$ cat config.mk
export PLATFORM = asap7
export DESIGN_NAME = cpu_ctrl_fsm
export DESIGN_NICKNAME = d
export VERILOG_FILES = /design/src/rtl/cpu_ctrl_fsm.sv
export SDC_FILE = /design/constraint.sdc
export NUM_CORES = 1
export LEC_CHECK = 0
export BUFFER_PORTS_ARGS = -buffer_cell BUFx2_ASAP7_75t_R
export CAP_MARGIN = 20
export CORE_ASPECT_RATIO = 1.5
export CORE_MARGIN = 1
export CORE_UTILIZATION = 48
export CORNER = BC
export DETAILED_ROUTE_END_ITERATION = 7
export PLACE_DENSITY = 0.85
export SYNTH_ARGS = -nofsm -noshare
export SYNTH_HDL_FRONTEND = slang
export SYNTH_SLANG_ARGS = --single-unit
$ cat constraint.sdc
# times in ps, capacitances in fF
create_clock -name clk -period 200 [get_ports clk]
set_input_delay 20 -clock clk [delete_from_list [all_inputs] [get_ports clk]]
set_output_delay 20 -clock clk [all_outputs]
set_load 2 [all_outputs]
$ cat src/rtl/cpu_ctrl_fsm.sv
// cpu_ctrl_fsm: Moore control sequencer for the simple RISC datapath.
// Fetch (IF1/IF2), PC update, decode, then a short execute sequence per
// instruction class. All strobes decode from the state and the live IR.
// Optional feature: define MEM_LDST_EN to decode LDR (011_00) and STR (100_00);
// otherwise those encodings halt with illegal set.
module cpu_ctrl_fsm #(
  parameter int MEM_WAIT = 1
) (
  input  logic        clk,
  input  logic        rst,
  input  logic [15:0] ir,
  output logic        load_ir,
  output logic        load_pc,
  output logic        pc_sel,
  output logic        addr_sel,
  output logic        load_addr,
  output logic [1:0]  mem_cmd,
  output logic [2:0]  readnum,
  output logic [2:0]  writenum,
  output logic        write,
  output logic [1:0]  vsel,
  output logic        loada,
  output logic        loadb,
  output logic        loadc,
  output logic        loads,
  output logic        asel,
  output logic        bsel,
  output logic        shift_en,
  output logic        halted,
  output logic        illegal
);

  typedef enum logic [4:0] {
    S_RST, S_IF1, S_IF2, S_UPD, S_DEC, S_WIMM, S_GA, S_GB, S_ALU, S_CMP,
    S_WB, S_HALT, S_ADR, S_LA, S_MRD, S_LDWB, S_GBD, S_PASS, S_MWR
  } state_t;

  state_t     state, state_n;
  logic [3:0] wait_cnt;
  logic       wait_done;
  logic       counting;

  // IR fields; ir[4:3] is the shift amount consumed by the datapath shifter.
  logic [4:0] key;
  logic [2:0] rn, rd, rm;
  logic       unused_shift;
  assign key          = ir[15:11];
  assign rn           = ir[10:8];
  assign rd           = ir[7:5];
  assign rm           = ir[2:0];
  assign unused_shift = ^ir[4:3];

  logic is_movi, is_movr, is_add, is_and, is_cmp, is_mvn, is_halt, legal;
  assign is_movi = (key == 5'b11010);
  assign is_movr = (key == 5'b11000);
  assign is_add  = (key == 5'b10100);
  assign is_and  = (key == 5'b10110);
  assign is_cmp  = (key == 5'b10101);
  assign is_mvn  = (key == 5'b10111);
  assign is_halt = (ir[15:13] == 3'b111);

`ifdef MEM_LDST_EN
  logic is_ldr, is_str;
  assign is_ldr = (key == 5'b01100);
  assign is_str = (key == 5'b10000);
  assign legal  = is_movi | is_movr | is_add | is_and | is_cmp | is_mvn |
                  is_halt | is_ldr | is_str;
`else
  assign legal  = is_movi | is_movr | is_add | is_and | is_cmp | is_mvn |
                  is_halt;
`endif

  // Memory reads stay in their state for MEM_WAIT cycles in total.
  assign counting  = (state == S_IF1) || (state == S_MRD);
  assign wait_done = (wait_cnt == 4'(MEM_WAIT - 1));

  // State register, wait counter and sticky illegal flag.
  always_ff @(posedge clk) begin
    if (rst) begin
      state    <= S_RST;
      wait_cnt <= '0;
      illegal  <= 1'b0;
    end else begin
      state    <= state_n;
      wait_cnt <= (counting && !wait_done) ? wait_cnt + 4'd1 : 4'd0;
      if (state == S_DEC && !legal) illegal <= 1'b1;
    end
  end

  // Next-state sequencing.
  always_comb begin
    state_n = state;
    case (state)
      S_RST:  state_n = S_IF1;
      S_IF1:  state_n = wait_done ? S_IF2 : S_IF1;
      S_IF2:  state_n = S_UPD;
      S_UPD:  state_n = S_DEC;
      S_DEC: begin
        if (is_movi)                     state_n = S_WIMM;
        else if (is_movr || is_mvn)      state_n = S_GB;
        else if (is_add || is_and || is_cmp) state_n = S_GA;
`ifdef MEM_LDST_EN
        else if (is_ldr || is_str)       state_n = S_GA;
`endif
        else                             state_n = S_HALT;
      end
      S_WIMM: state_n = S_IF1;
`ifdef MEM_LDST_EN
      S_GA:   state_n = (is_ldr || is_str) ? S_ADR : S_GB;
      S_ADR:  state_n = S_LA;
      S_LA:   state_n = is_ldr ? S_MRD : S_GBD;
      S_MRD:  state_n = wait_done ? S_LDWB : S_MRD;
      S_LDWB: state_n = S_IF1;
      S_GBD:  state_n = S_PASS;
      S_PASS: state_n = S_MWR;
      S_MWR:  state_n = S_IF1;
`else
      S_GA:   state_n = S_GB;
`endif
      S_GB:   state_n = is_cmp ? S_CMP : S_ALU;
      S_ALU:  state_n = S_WB;
      S_CMP:  state_n = S_IF1;
      S_WB:   state_n = S_IF1;
      S_HALT: state_n = S_HALT;
      default: state_n = S_HALT;
    endcase
  end

  // Moore strobe decode; anything not named for a state stays 0.
  always_comb begin
    load_ir   = 1'b0;
    load_pc   = 1'b0;
    pc_sel    = 1'b0;
    addr_sel  = 1'b0;
    load_addr = 1'b0;
    mem_cmd   = 2'b00;
    readnum   = 3'd0;
    writenum  = 3'd0;
    write     = 1'b0;
    vsel      = 2'b00;
    loada     = 1'b0;
    loadb     = 1'b0;
    loadc     = 1'b0;
    loads     = 1'b0;
    asel      = 1'b0;
    bsel      = 1'b0;
    shift_en  = 1'b0;
    halted    = 1'b0;
    case (state)
      S_RST:  load_pc = 1'b1;
      S_IF1:  begin addr_sel = 1'b1; mem_cmd = 2'b01; end
      S_IF2:  begin addr_sel = 1'b1; mem_cmd = 2'b01; load_ir = 1'b1; end
      S_UPD:  begin load_pc = 1'b1; pc_sel = 1'b1; end
      S_WIMM: begin writenum = rn; vsel = 2'b01; write = 1'b1; end
      S_GA:   begin readnum = rn; loada = 1'b1; end
      S_GB:   begin readnum = rm; loadb = 1'b1; end
      // MOV reg passes B through by zeroing the A operand.
      S_ALU:  begin shift_en = 1'b1; loadc = 1'b1; asel = is_movr; end
      S_CMP:  begin shift_en = 1'b1; loads = 1'b1; end
      S_WB:   begin writenum = rd; vsel = 2'b00; write = 1'b1; end
      S_HALT: halted = 1'b1;
`ifdef MEM_LDST_EN
      S_ADR:  begin bsel = 1'b1; loadc = 1'b1; end
      S_LA:   load_addr = 1'b1;
      S_MRD:  mem_cmd = 2'b01;
      S_LDWB: begin writenum = rd; vsel = 2'b11; write = 1'b1; end
      S_GBD:  begin readnum = rd; loadb = 1'b1; end
      S_PASS: begin asel = 1'b1; loadc = 1'b1; end
      S_MWR:  mem_cmd = 2'b10;
`endif
      default: ;
    endcase
  end

endmodule
-- Yosys cells after proc, flatten, opt, wreduce, memory -nomap -nowiden
Index checks and enable logic that the tools add are counted.
- bits in registers: 10
- bits of input ports: 18
- logic and storage cells: 68
- output and inout bits: 25
- add/subtract/negate cells: 1
- reductions and logical operators: 16
- multiplexer cells: 22
- equality and inequality tests: 19
- bitwise logic cells: 7
- operators by type and width (kind ; count):
    case mux 4 bit (8 select lines) ; 1
    == test 5 bit (second input constant) ; 6
    == test 5 x 4 -> 1 bit (second input constant) ; 5
    == test 5 x 3 -> 1 bit (second input constant) ; 4
    two-way mux 1 bit ; 15
    two-way mux 4 bit ; 3
    case mux 3 bit (2 select lines) ; 2
    == test 5 x 2 -> 1 bit (second input constant) ; 2
    OR reduction 2 bit ; 5
    OR 1 bit ; 6
    == test 5 x 1 -> 1 bit (second input constant) ; 1
    logical NOT 5 bit ; 1
    adder 4 x 1 -> 4 bit (second input constant) ; 1
    logical NOT 4 bit ; 1
    logical OR 1 bit ; 4
    OR reduction 4 bit ; 1
    == test 3 bit (second input constant) ; 1
    logical AND 1 bit ; 2
    logical NOT 1 bit ; 2
    two-way mux 2 bit ; 1
    NOT 1 bit ; 1

-- Depth between registers and ports, before layout
Gate-level depths: netlist of the first run.
- depth in word-level cells: 9
- gate-level depth with buffers: 5
- gate-level depth less buffers: 4

-- Worst setup path before layout of the first run
Ideal clock, no wire load.
- path type: register -> output
- start point: reg state[3]
- end point: out asel
- buffers on the path: 1
- data arrival time: 139.1 ps
- setup slack: 40.9 ps
- stages on the path, launching flop included: 6
- data required time: 180.0 ps
- cell sequence: DFFHQNx1 -> INVx2 -> AND3x1 -> BUFx6f -> AND2x4 -> AND4x2
- cells in the longest elaborated chain, start to end: 2
- RTL lines (element ; RTL line ; source):
    from (decl) ; 38 ; state_t state, state_n;
    from (signal assigned) ; 84 ; state <= state_n;
    == test 5 x 4 -> 1 bit ; 149 ; case (state)
    two-way mux 1 bit ; 149 ;
    to (decl) ; 26 ; output logic asel,
Every way passes these cells.

-- Worst setup path after layout of the first run
- start point: reg state[1]
- end point: out asel
The elaborated chain is that of the path after synthesis.

==> results of run 1 <==
[flip-flops by register name (all words and copies together) (netlist names)]
| register | cells |
|---|---|
| illegal | 1 |
| state | 4 |
| wait_cnt | 4 |
[power by group through the flow]
stage / clock (uW) / combinational [uW] / sequential, uW
2_1_floorplan: 0 / 54.8 / 76.2
3_3_place_gp: 0 / 72.3 / 76.6
3_5_place_dp: 0 / 73.2 / 76.7
4_1_cts: 50.1 / 73.3 / 74.6
5_1_grt: 52.2 / 77.1 / 74.6
6_report: 49.9 / 74.3 / 74.4
[repair_timing]
action,CTS,global route
hold buffers,0,0
cloned,0,0
setup buffers,0,1
gates resized for setup,1,2
setup endpoints to repair,8,7
[worst min-delay path by stage]
stage	from	to
6_report	rst	state[3]
5_1_grt	ir[15]	state[3]
4_1_cts	ir[15]	state[3]
3_5_place_dp	illegal	illegal
3_3_place_gp	illegal	illegal
2_1_floorplan	rst	state[3]
[per-stage QoR]
step,area (um2),hold slack [ps],total power (uW),worst slack [ps],util
final,15.82,16.29,198.6,4.244,0.6665
after global routing,15.82,16.83,203.9,0.04513,0.6665
after CTS,15.72,16.08,198.0,3.012,0.6622
after detailed placement,15.41,46.56,149.8,25.76,0.6493
after global placement,15.41,46.20,148.9,26.09,0.6493
after floorplan,12.03,28.06,131.0,40.91,-
[area by class of cell]
type                       instances  area (um2)
fill                             159       7.917
multi-input combinational         71       7.552
timing repair buffer              43       3.222
sequential                         9       2.654
tap                               44       1.283
inverter                          14      0.6415
clock buffer                       4      0.2916
tie                                4      0.1750
[cell usage after synthesis (all sizes together)]
library cell	number	area share
OR4	4	0.034
XOR2	3	0.040
OA31	1	0.018
OR2	1	0.0074
NAND2	2	0.015
DFFHQN	9	0.22
AO22	4	0.044
OR5	2	0.020
AND4	6	0.053
AO221	1	0.012
OAI21	2	0.020
OA21	5	0.043
BUF	11	0.088
AND2	12	0.093
TIELO	1	0.0037
AO21	1	0.0074
NOR3	1	0.013
INV	14	0.054
NOR2	2	0.020
AO32	3	0.029
OR3	3	0.022
OA211	4	0.039
AND3	14	0.10
[kinds of logic after synthesis]
kind of cell	Yosys count
buffers and inverters	25
flip-flops	9
AND/OR/NAND/NOR	47
XOR/XNOR	3
AO/OA/AOI/OAI	21
other	1
[critical path, stage by stage (launching register included)]
cell and delay [ps]:
DFFHQNx1 36, BUFx3 22, AND3x2 29, AND2x4 16, AND4x2 25, BUFx2 15
[metal layers]
| metal | vias to the layer above | wire [um] | track usage |
|---|---|---|---|
| M2 | 559 | 86 | 0.1271 |
| M1 | 447 | - | - |
| M4 | 33 | 16 | 0.01964 |
| M6 | 0 | 0 | 0 |
| M7 | - | 0 | 0 |
| M5 | 0 | 24 | 0.03316 |
| M3 | 73 | 155 | 0.1659 |
==> results_dict.tcl, run 1 <==
set metrics [dict create \
    status "completed" \
    hold_class "in -> reg" \
    final.setup_skew_ps 1.513 \
    diodes 0 \
    drt_iter0_markers 19 \
    whs_path_depth 3 \
    drv_cap 0 \
    numPlacedInstances 184 \
    synth-xor-area-share 0.04044 \
    reg2reg_to "state[1]" \
    seq_power_share 0.375 \
    tns_ps 0 \
    wl_per_cell_um 1.492 \
    first_global_vias 1126 \
    cts_sinks 9 \
    coreArea_um2 23.74 \
    cts_buffers 3 \
    final_cells 189 \
    via_per_inst 5.884 \
    pwr-share-comb 0.374 \
    setup_viol 0 \
    synth_area_per_cell_um2 0.1122 \
    leakagePower_uw 0.01026 \
    h-tree-depth 1 \
    fmax_mhz 5108 \
    critical_path.startpoint_type "flip-flop" \
    final_cell_mix "BUFx2 (41), AND3x1 (13), INVx1 (12)" \
    antenna_left 0 \
    routabilityCongestion 0.5434 \
    yosysSeqAreaShare 0.2206 \
    ir_drop_mv 4.787 \
    synth-simple-area-share 0.3799 \
    ios 43 \
    synth_seq_cells 9 \
    critPathKind "reg -> out" \
    drc 0 \
    critical_path.endpoint "asel" \
    grt_util_all_layers 0.07213 \
    netSwitchingPower_uw 63.98 \
    r2r_start "state[3]" \
    p_int_uw 134.7 \
    reg2reg_depth 5 \
    drive_above_1_share 0.5517 \
    start_util 0.5012 \
    port_buffers 36 \
    num_rows 22 \
    ys_warn_count 1 \
    synthCells 106 \
    power.share.clock 0.251 \
    slew_headroom 0.8890 \
    fin_nets 164 \
    tightest_slew_ps 35.52 \
    cp_max_fo 11 \
    slew_violations 0 \
    crit_start "state[1]" \
    final_common_cell "BUFx2" \
    p_sw_frac 0.3221 \
    grt_overflow 0 \
    power_density_nw_per_um2 12560 \
    dp_hpwl_um 233.5 \
    r2r_slack_ps 43 \
    vias 1112 \
    dr.pass1.iters 2 \
    synth_comb_area_leader "simple AND/OR/NAND/NOR gates" \
    die_y_um 8.096 \
    die-area_um2 49.09 \
    period_share 0.9788 \
    die_w_um 6.064 \
    period_minus_slack_ps 195.8 \
    syn_area_um2 11.90 \
    critPathArrivalTime_ps 176 \
    finalHoldViolations 0 \
    area_growth_pct 32.97 \
    cts.path.max_buffers 2 \
    root_buffer "BUFx2" \
    cts_tree "done" \
    grt_first_pass_wirelength_um 465 \
    path_clk_slew_ps 13 \
    synth_compound_area_frac 0.2132 \
    synthDistinctLibCells 29 \
    clock_latency_ps 28 \
    cp.required_ps 180 \
    synthAdderAreaFrac 0 \
    routed_wl_um 282 \
    grt_max_degree 16 \
    endpoint_kind "primary output" \
    rsz0062_at_grt "no" \
]
Power figures use the tool's default switching activity.
==> run 2: changes to the inputs <==
CORE_UTILIZATION = 30   (was 48)
PLACE_DENSITY = 0.6   (was 0.85)
SLEW_MARGIN = 20   (was default)
==> run 2 against run 1 <==
  * Count of clock-buffer cells in the layout is the same
  * Critical path depth increased by 1
  * Die area up 41%
  * Power is 16% higher
  * Clock power grew 63%
==> results_dict.tcl, run 2 (synthesis results as in run 1) <==
set metrics [dict create \
    power.share.clock 0.355 \
    die_y_um 9.712 \
    slew_headroom 0.8777 \
    die_w_um 7.141 \
    routed_wl_um 298 \
    wl_per_cell_um 1.483 \
    root_buffer "BUFx2" \
    slew_violations 0 \
    fin_nets 164 \
    drt_iter0_markers 19 \
    routabilityCongestion 0.4849 \
    setup_viol 0 \
    seq_power_share 0.319 \
    grt_overflow 0 \
    place_area_um2 15.67 \
    multi_input_area_um2 7.552 \
    dr_wl_m4_um 24 \
    die-area_um2 69.35 \
    cpPeakStageDelay_ps 37 \
    r2r_slack_ps 44 \
    drc 0 \
    leakagePower_uw 0.01073 \
    cts.path.max_buffers 2 \
    reg2reg_to "state[1]" \
    final.setup_skew_ps 2.098 \
    grt_max_degree 16 \
    start_util 0.3100 \
    area_growth_pct 37.99 \
    cp_top_family "buffers and inverters" \
    hold_start "ir[15]" \
    whs_path_depth 3 \
    h-tree-depth 1 \
    cp_max_fo 11 \
    tightest_slew_ps 39.14 \
    vias 1115 \
    final_cell_mix "BUFx2 (39), AND3x1 (13), INVx1 (12)" \
    period_share 0.9723 \
    endpoint_kind "primary output" \
    via_per_inst 5.547 \
    pwr-share-comb 0.326 \
    tns_ps 0 \
    port_buffers 36 \
    critPathKind "reg -> out" \
    dp_hpwl_um 243.2 \
    coreArea_um2 38.37 \
    status "completed" \
    final_area_um2 16.42 \
    hold_path_end "state[3]" \
    drv_cap 0 \
    rsz0062_at_grt "no" \
    cts_buffers 3 \
    antenna_left 0 \
    wl_m3_um 155 \
    cp_num_buf_inv 3 \
    num_rows 28 \
    fmax_mhz 5142 \
    power_density_nw_per_um2 13980 \
    seq_area_um2 2.639 \
    diodes 0 \
    clock_latency_ps 30 \
    r2r_start "state[0]" \
    num-fill-cells 226 \
    wl_m2_um 92 \
    dr.pass1.iters 2 \
    cp.required_ps 180 \
    netSwitchingPower_uw 68.07 \
    ir_drop_mv 5.223 \
    critical_path.startpoint_type "flip-flop" \
    cts_sinks 9 \
    drive_above_1_share 0.5448 \
    cts_tree "done" \
    hold_class "in -> reg" \
    p_sw_frac 0.2965 \
    grt_util_all_layers 0.05222 \
    cp_cell_sequence "BUFx4f > INVx2 > AND2x2 > AND3x1 > AO22x1 > BUFx2" \
    p_int_uw 161.5 \
    reg.largest.list "state (4), wait_cnt (4), illegal (1)" \
    path_clk_slew_ps 16 \
    grt_first_pass_wirelength_um 474 \
    final_common_cell "BUFx2" \
    period_minus_slack_ps 194.5 \
    reg2reg_depth 5 \
    slowest_stage "DFFHQNx1" \
    first_global_vias 1118 \
    ios 43 \
    critPathArrivalTime_ps 174 \
    finalHoldViolations 0 \
]
## run 2: timing repair
action | in CTS | in global routing
gates resized for setup | 1 | 4
hold buffers | 0 | 0
endpoints found under the setup margin | 4 | 4
setup buffers | 0 | 2
## run 2: cell type report
cell class	count	share of cell area
clock buffer	4	0.02753
inverter	14	0.03908
multi-input combinational	71	0.4600
sequential	9	0.1607
tap	56	0.09947
tie	4	0.01066
timing repair buffer	43	0.2025
## run 2: routing by layer
layer | global-route usage | share of wire | vias to the layer above
M3 | 0.1130 | 0.52 | 66
M7 | 0 | 0 | -
M2 | 0.08598 | 0.31 | 570
M4 | 0.02190 | 0.081 | 32
M1 | - | - | 447
M6 | 0 | 0 | 0
M5 | 0.03143 | 0.084 | 0
## run 2: through the flow
| step | hold WS, ps | std cells | total power (uW) | util | worst slack [ps] |
|---|---|---|---|---|---|
| after detailed placement | 46.28 | 195 | 148.6 | 0.4084 | 29.42 |
| after global routing | 15.34 | 201 | 234.3 | 0.4278 | 0.04809 |
| after floorplan | 28.06 | 109 | 131.0 | - | 40.91 |
| after global placement | 46.29 | 195 | 148.2 | 0.4084 | 29.45 |
| after CTS | 14.83 | 199 | 227.7 | 0.4206 | 2.504 |
| final | 15.44 | 201 | 229.6 | 0.4278 | 5.540 |
## run 2: how the worst max path moves through the flow
stage              from          end  slack, ps  depth (start not counted)
6_report       state[1]  writenum[1]          6                          6
5_1_grt        state[1]  writenum[1]       0.05                          6
4_1_cts        state[1]         asel          3                          5
3_5_place_dp   state[2]         asel         29                          4
3_3_place_gp   state[2]         asel         29                          4
2_1_floorplan  state[3]         asel         41                          5
## run 2: worst min-delay path, stage by stage
cell	delay [ps]
BUFx2	15
OA21x2	15
OAI21x1	6
## run 2: power groups by stage
stage               registers [uW]  logic [uW]  clock network [uW]
finish                        73.3        74.8                81.5
global route                  73.4        77.8                83.1
CTS                           73.3        73.1                81.3
detailed placement            75.5        73.1                   0
global placement              75.5        72.7                   0
floorplan                     76.2        54.8                   0
==> run 3: changes to the inputs <==
REMOVE_ABC_BUFFERS = 1   (was default)
SLEW_MARGIN = default   (was 20)
==> run 3 against run 2 <==
  * Global-route usage is 0.075 points higher
  * Wire length down 1.7%
  * Power decreased by 13%
  * Critical path depth decreased by 1
  * Combinational power fell by 5.1%
  * Sequential cell count unchanged
  * Final cell count is the same
  * Largest power group is now registers
==> results_dict.tcl, run 3 (synthesis results as in run 1) <==
set metrics [dict create \
    power_uw 199.4 \
    ir_drop_mv 3.884 \
    routed_wl_um 293 \
    tightest_slew_ps 40.85 \
    drt_iter0_markers 46 \
    path_clk_slew_ps 13 \
    grt_util_all_layers 0.05297 \
    area_growth_pct 36.65 \
    critPathArrivalTime_ps 175 \
    routabilityCongestion 0.4871 \
    die_w_um 7.141 \
    cp_max_fo 4 \
    power.share.clock 0.255 \
    p_int_uw 135.1 \
    diodes 0 \
    cts.path.max_buffers 2 \
    place_ws_ps 31.09 \
    hold_class "in -> reg" \
    cts_buffers 3 \
    slew_violations 0 \
    root_buffer "BUFx2" \
    h-tree-depth 1 \
    r2r_slack_ps 44 \
    netSwitchingPower_uw 64.29 \
    setup_viol 0 \
    cp_num_buf_inv 2 \
    grt_first_pass_wirelength_um 475 \
    fin_nets 164 \
    final_common_cell "BUFx2" \
    r2r_start "state[3]" \
    period_share 0.9751 \
    clock_latency_ps 29 \
    slowest_stage "DFFHQNx2" \
    dp_hpwl_um 247.4 \
    reg2reg_to "state[1]" \
    ios 43 \
    reg.largest.list "state (4), wait_cnt (4), illegal (1)" \
    grt_overflow 0 \
    leakagePower_uw 0.01054 \
    critPathKind "reg -> out" \
    cts_tree "done" \
    coreArea_um2 38.37 \
    endpoint_kind "primary output" \
    post-route-util 0.4236 \
    hold_start "ir[15]" \
    port_buffers 36 \
    pwr-share-comb 0.356 \
    die_y_um 9.712 \
    drc 0 \
    critical_path.startpoint_type "flip-flop" \
    power_density_nw_per_um2 12270 \
    period_minus_slack_ps 195.0 \
    cts_sinks 9 \
    final_cell_mix "BUFx2 (40), AND3x1 (14), INVx1 (12)" \
    dr.pass1.iters 2 \
    wl_per_cell_um 1.458 \
    drive_above_1_share 0.5586 \
    start_util 0.3100 \
    die-area_um2 69.35 \
    via_per_inst 5.478 \
    cpPeakStageDelay_ps 48 \
    finalHoldViolations 0 \
    seq_power_share 0.389 \
    first_global_vias 1084 \
    grt_max_degree 13 \
    vias 1101 \
    final.setup_skew_ps 1.351 \
    reg2reg_depth 5 \
    hold_path_end "state[3]" \
    layout_setup_ws_ps 4.979 \
    whs_path_depth 3 \
    tns_ps 0 \
    num_rows 28 \
    cp_cell_sequence "INVx2 > AND3x1 > AND2x4 > AND4x2 > BUFx2" \
    p_sw_frac 0.3224 \
    antenna_left 0 \
    status "completed" \
    cp_top_family "simple AND/OR/NAND/NOR gates" \
    cp.required_ps 180 \
    drv_cap 0 \
    fmax_mhz 5128 \
    slew_headroom 0.8723 \
    whs_ps 17.37 \
]
## run 3: per-layer routing
layer	routed length [um]	share of wire	GRT usage
M6	0	0	0
M5	22	0.075	0.02852
M4	21	0.072	0.02251
M3	154	0.53	0.1074
M2	95	0.32	0.09940
M7	0	0	0
## run 3: area by class of cell
| cell class | instances | area [um2] |
|---|---|---|
| fill | 223 | 22.12 |
| multi-input combinational | 71 | 7.538 |
| timing repair buffer | 43 | 3.295 |
| sequential | 9 | 2.683 |
| tap | 56 | 1.633 |
| inverter | 14 | 0.6415 |
| clock buffer | 4 | 0.2916 |
| tie | 4 | 0.1750 |
## run 3: worst min-delay path: stages
cell     delay, ps
BUFx2           14
OA21x2          15
OAI21x1          6
## run 3: power groups by stage
stage / combinational [uW] / sequential (uW) / clock [uW]
finish: 71.0 / 77.6 / 50.8
global placement: 70.3 / 79.1 / 0
detailed placement: 70.8 / 79.2 / 0
CTS: 70.8 / 77.5 / 51.7
floorplan: 40.4 / 81.3 / 0
global route: 74.1 / 77.8 / 54.3
## run 3: worst max path at each step
| stage | from | cells after the start | to | slack, ps |
|---|---|---|---|---|
| final | state[3] | 5 | asel | 5 |
| after global routing | state[3] | 5 | asel | -0.1 |
| after CTS | state[3] | 5 | asel | 0.1 |
| after detailed placement | state[2] | 4 | asel | 31 |
| after global placement | state[1] | 4 | asel | 33 |
| after floorplan | state[0] | 4 | writenum[0] | 21 |
## run 3: timing repair
| item | in CTS | in global routing |
|---|---|---|
| endpoints found under the setup margin | 4 | 5 |
| gates resized for setup | 3 | 1 |
| hold buffers | 0 | 0 |
| setup buffers | 0 | 1 |
## run 3: through the flow
stage | std cells | cell area, um2
2_1_floorplan | 98 | 10.98
3_3_place_gp | 196 | 15.82
3_5_place_dp | 196 | 15.82
4_1_cts | 200 | 16.15
5_1_grt | 201 | 16.26
6_report | 201 | 16.26
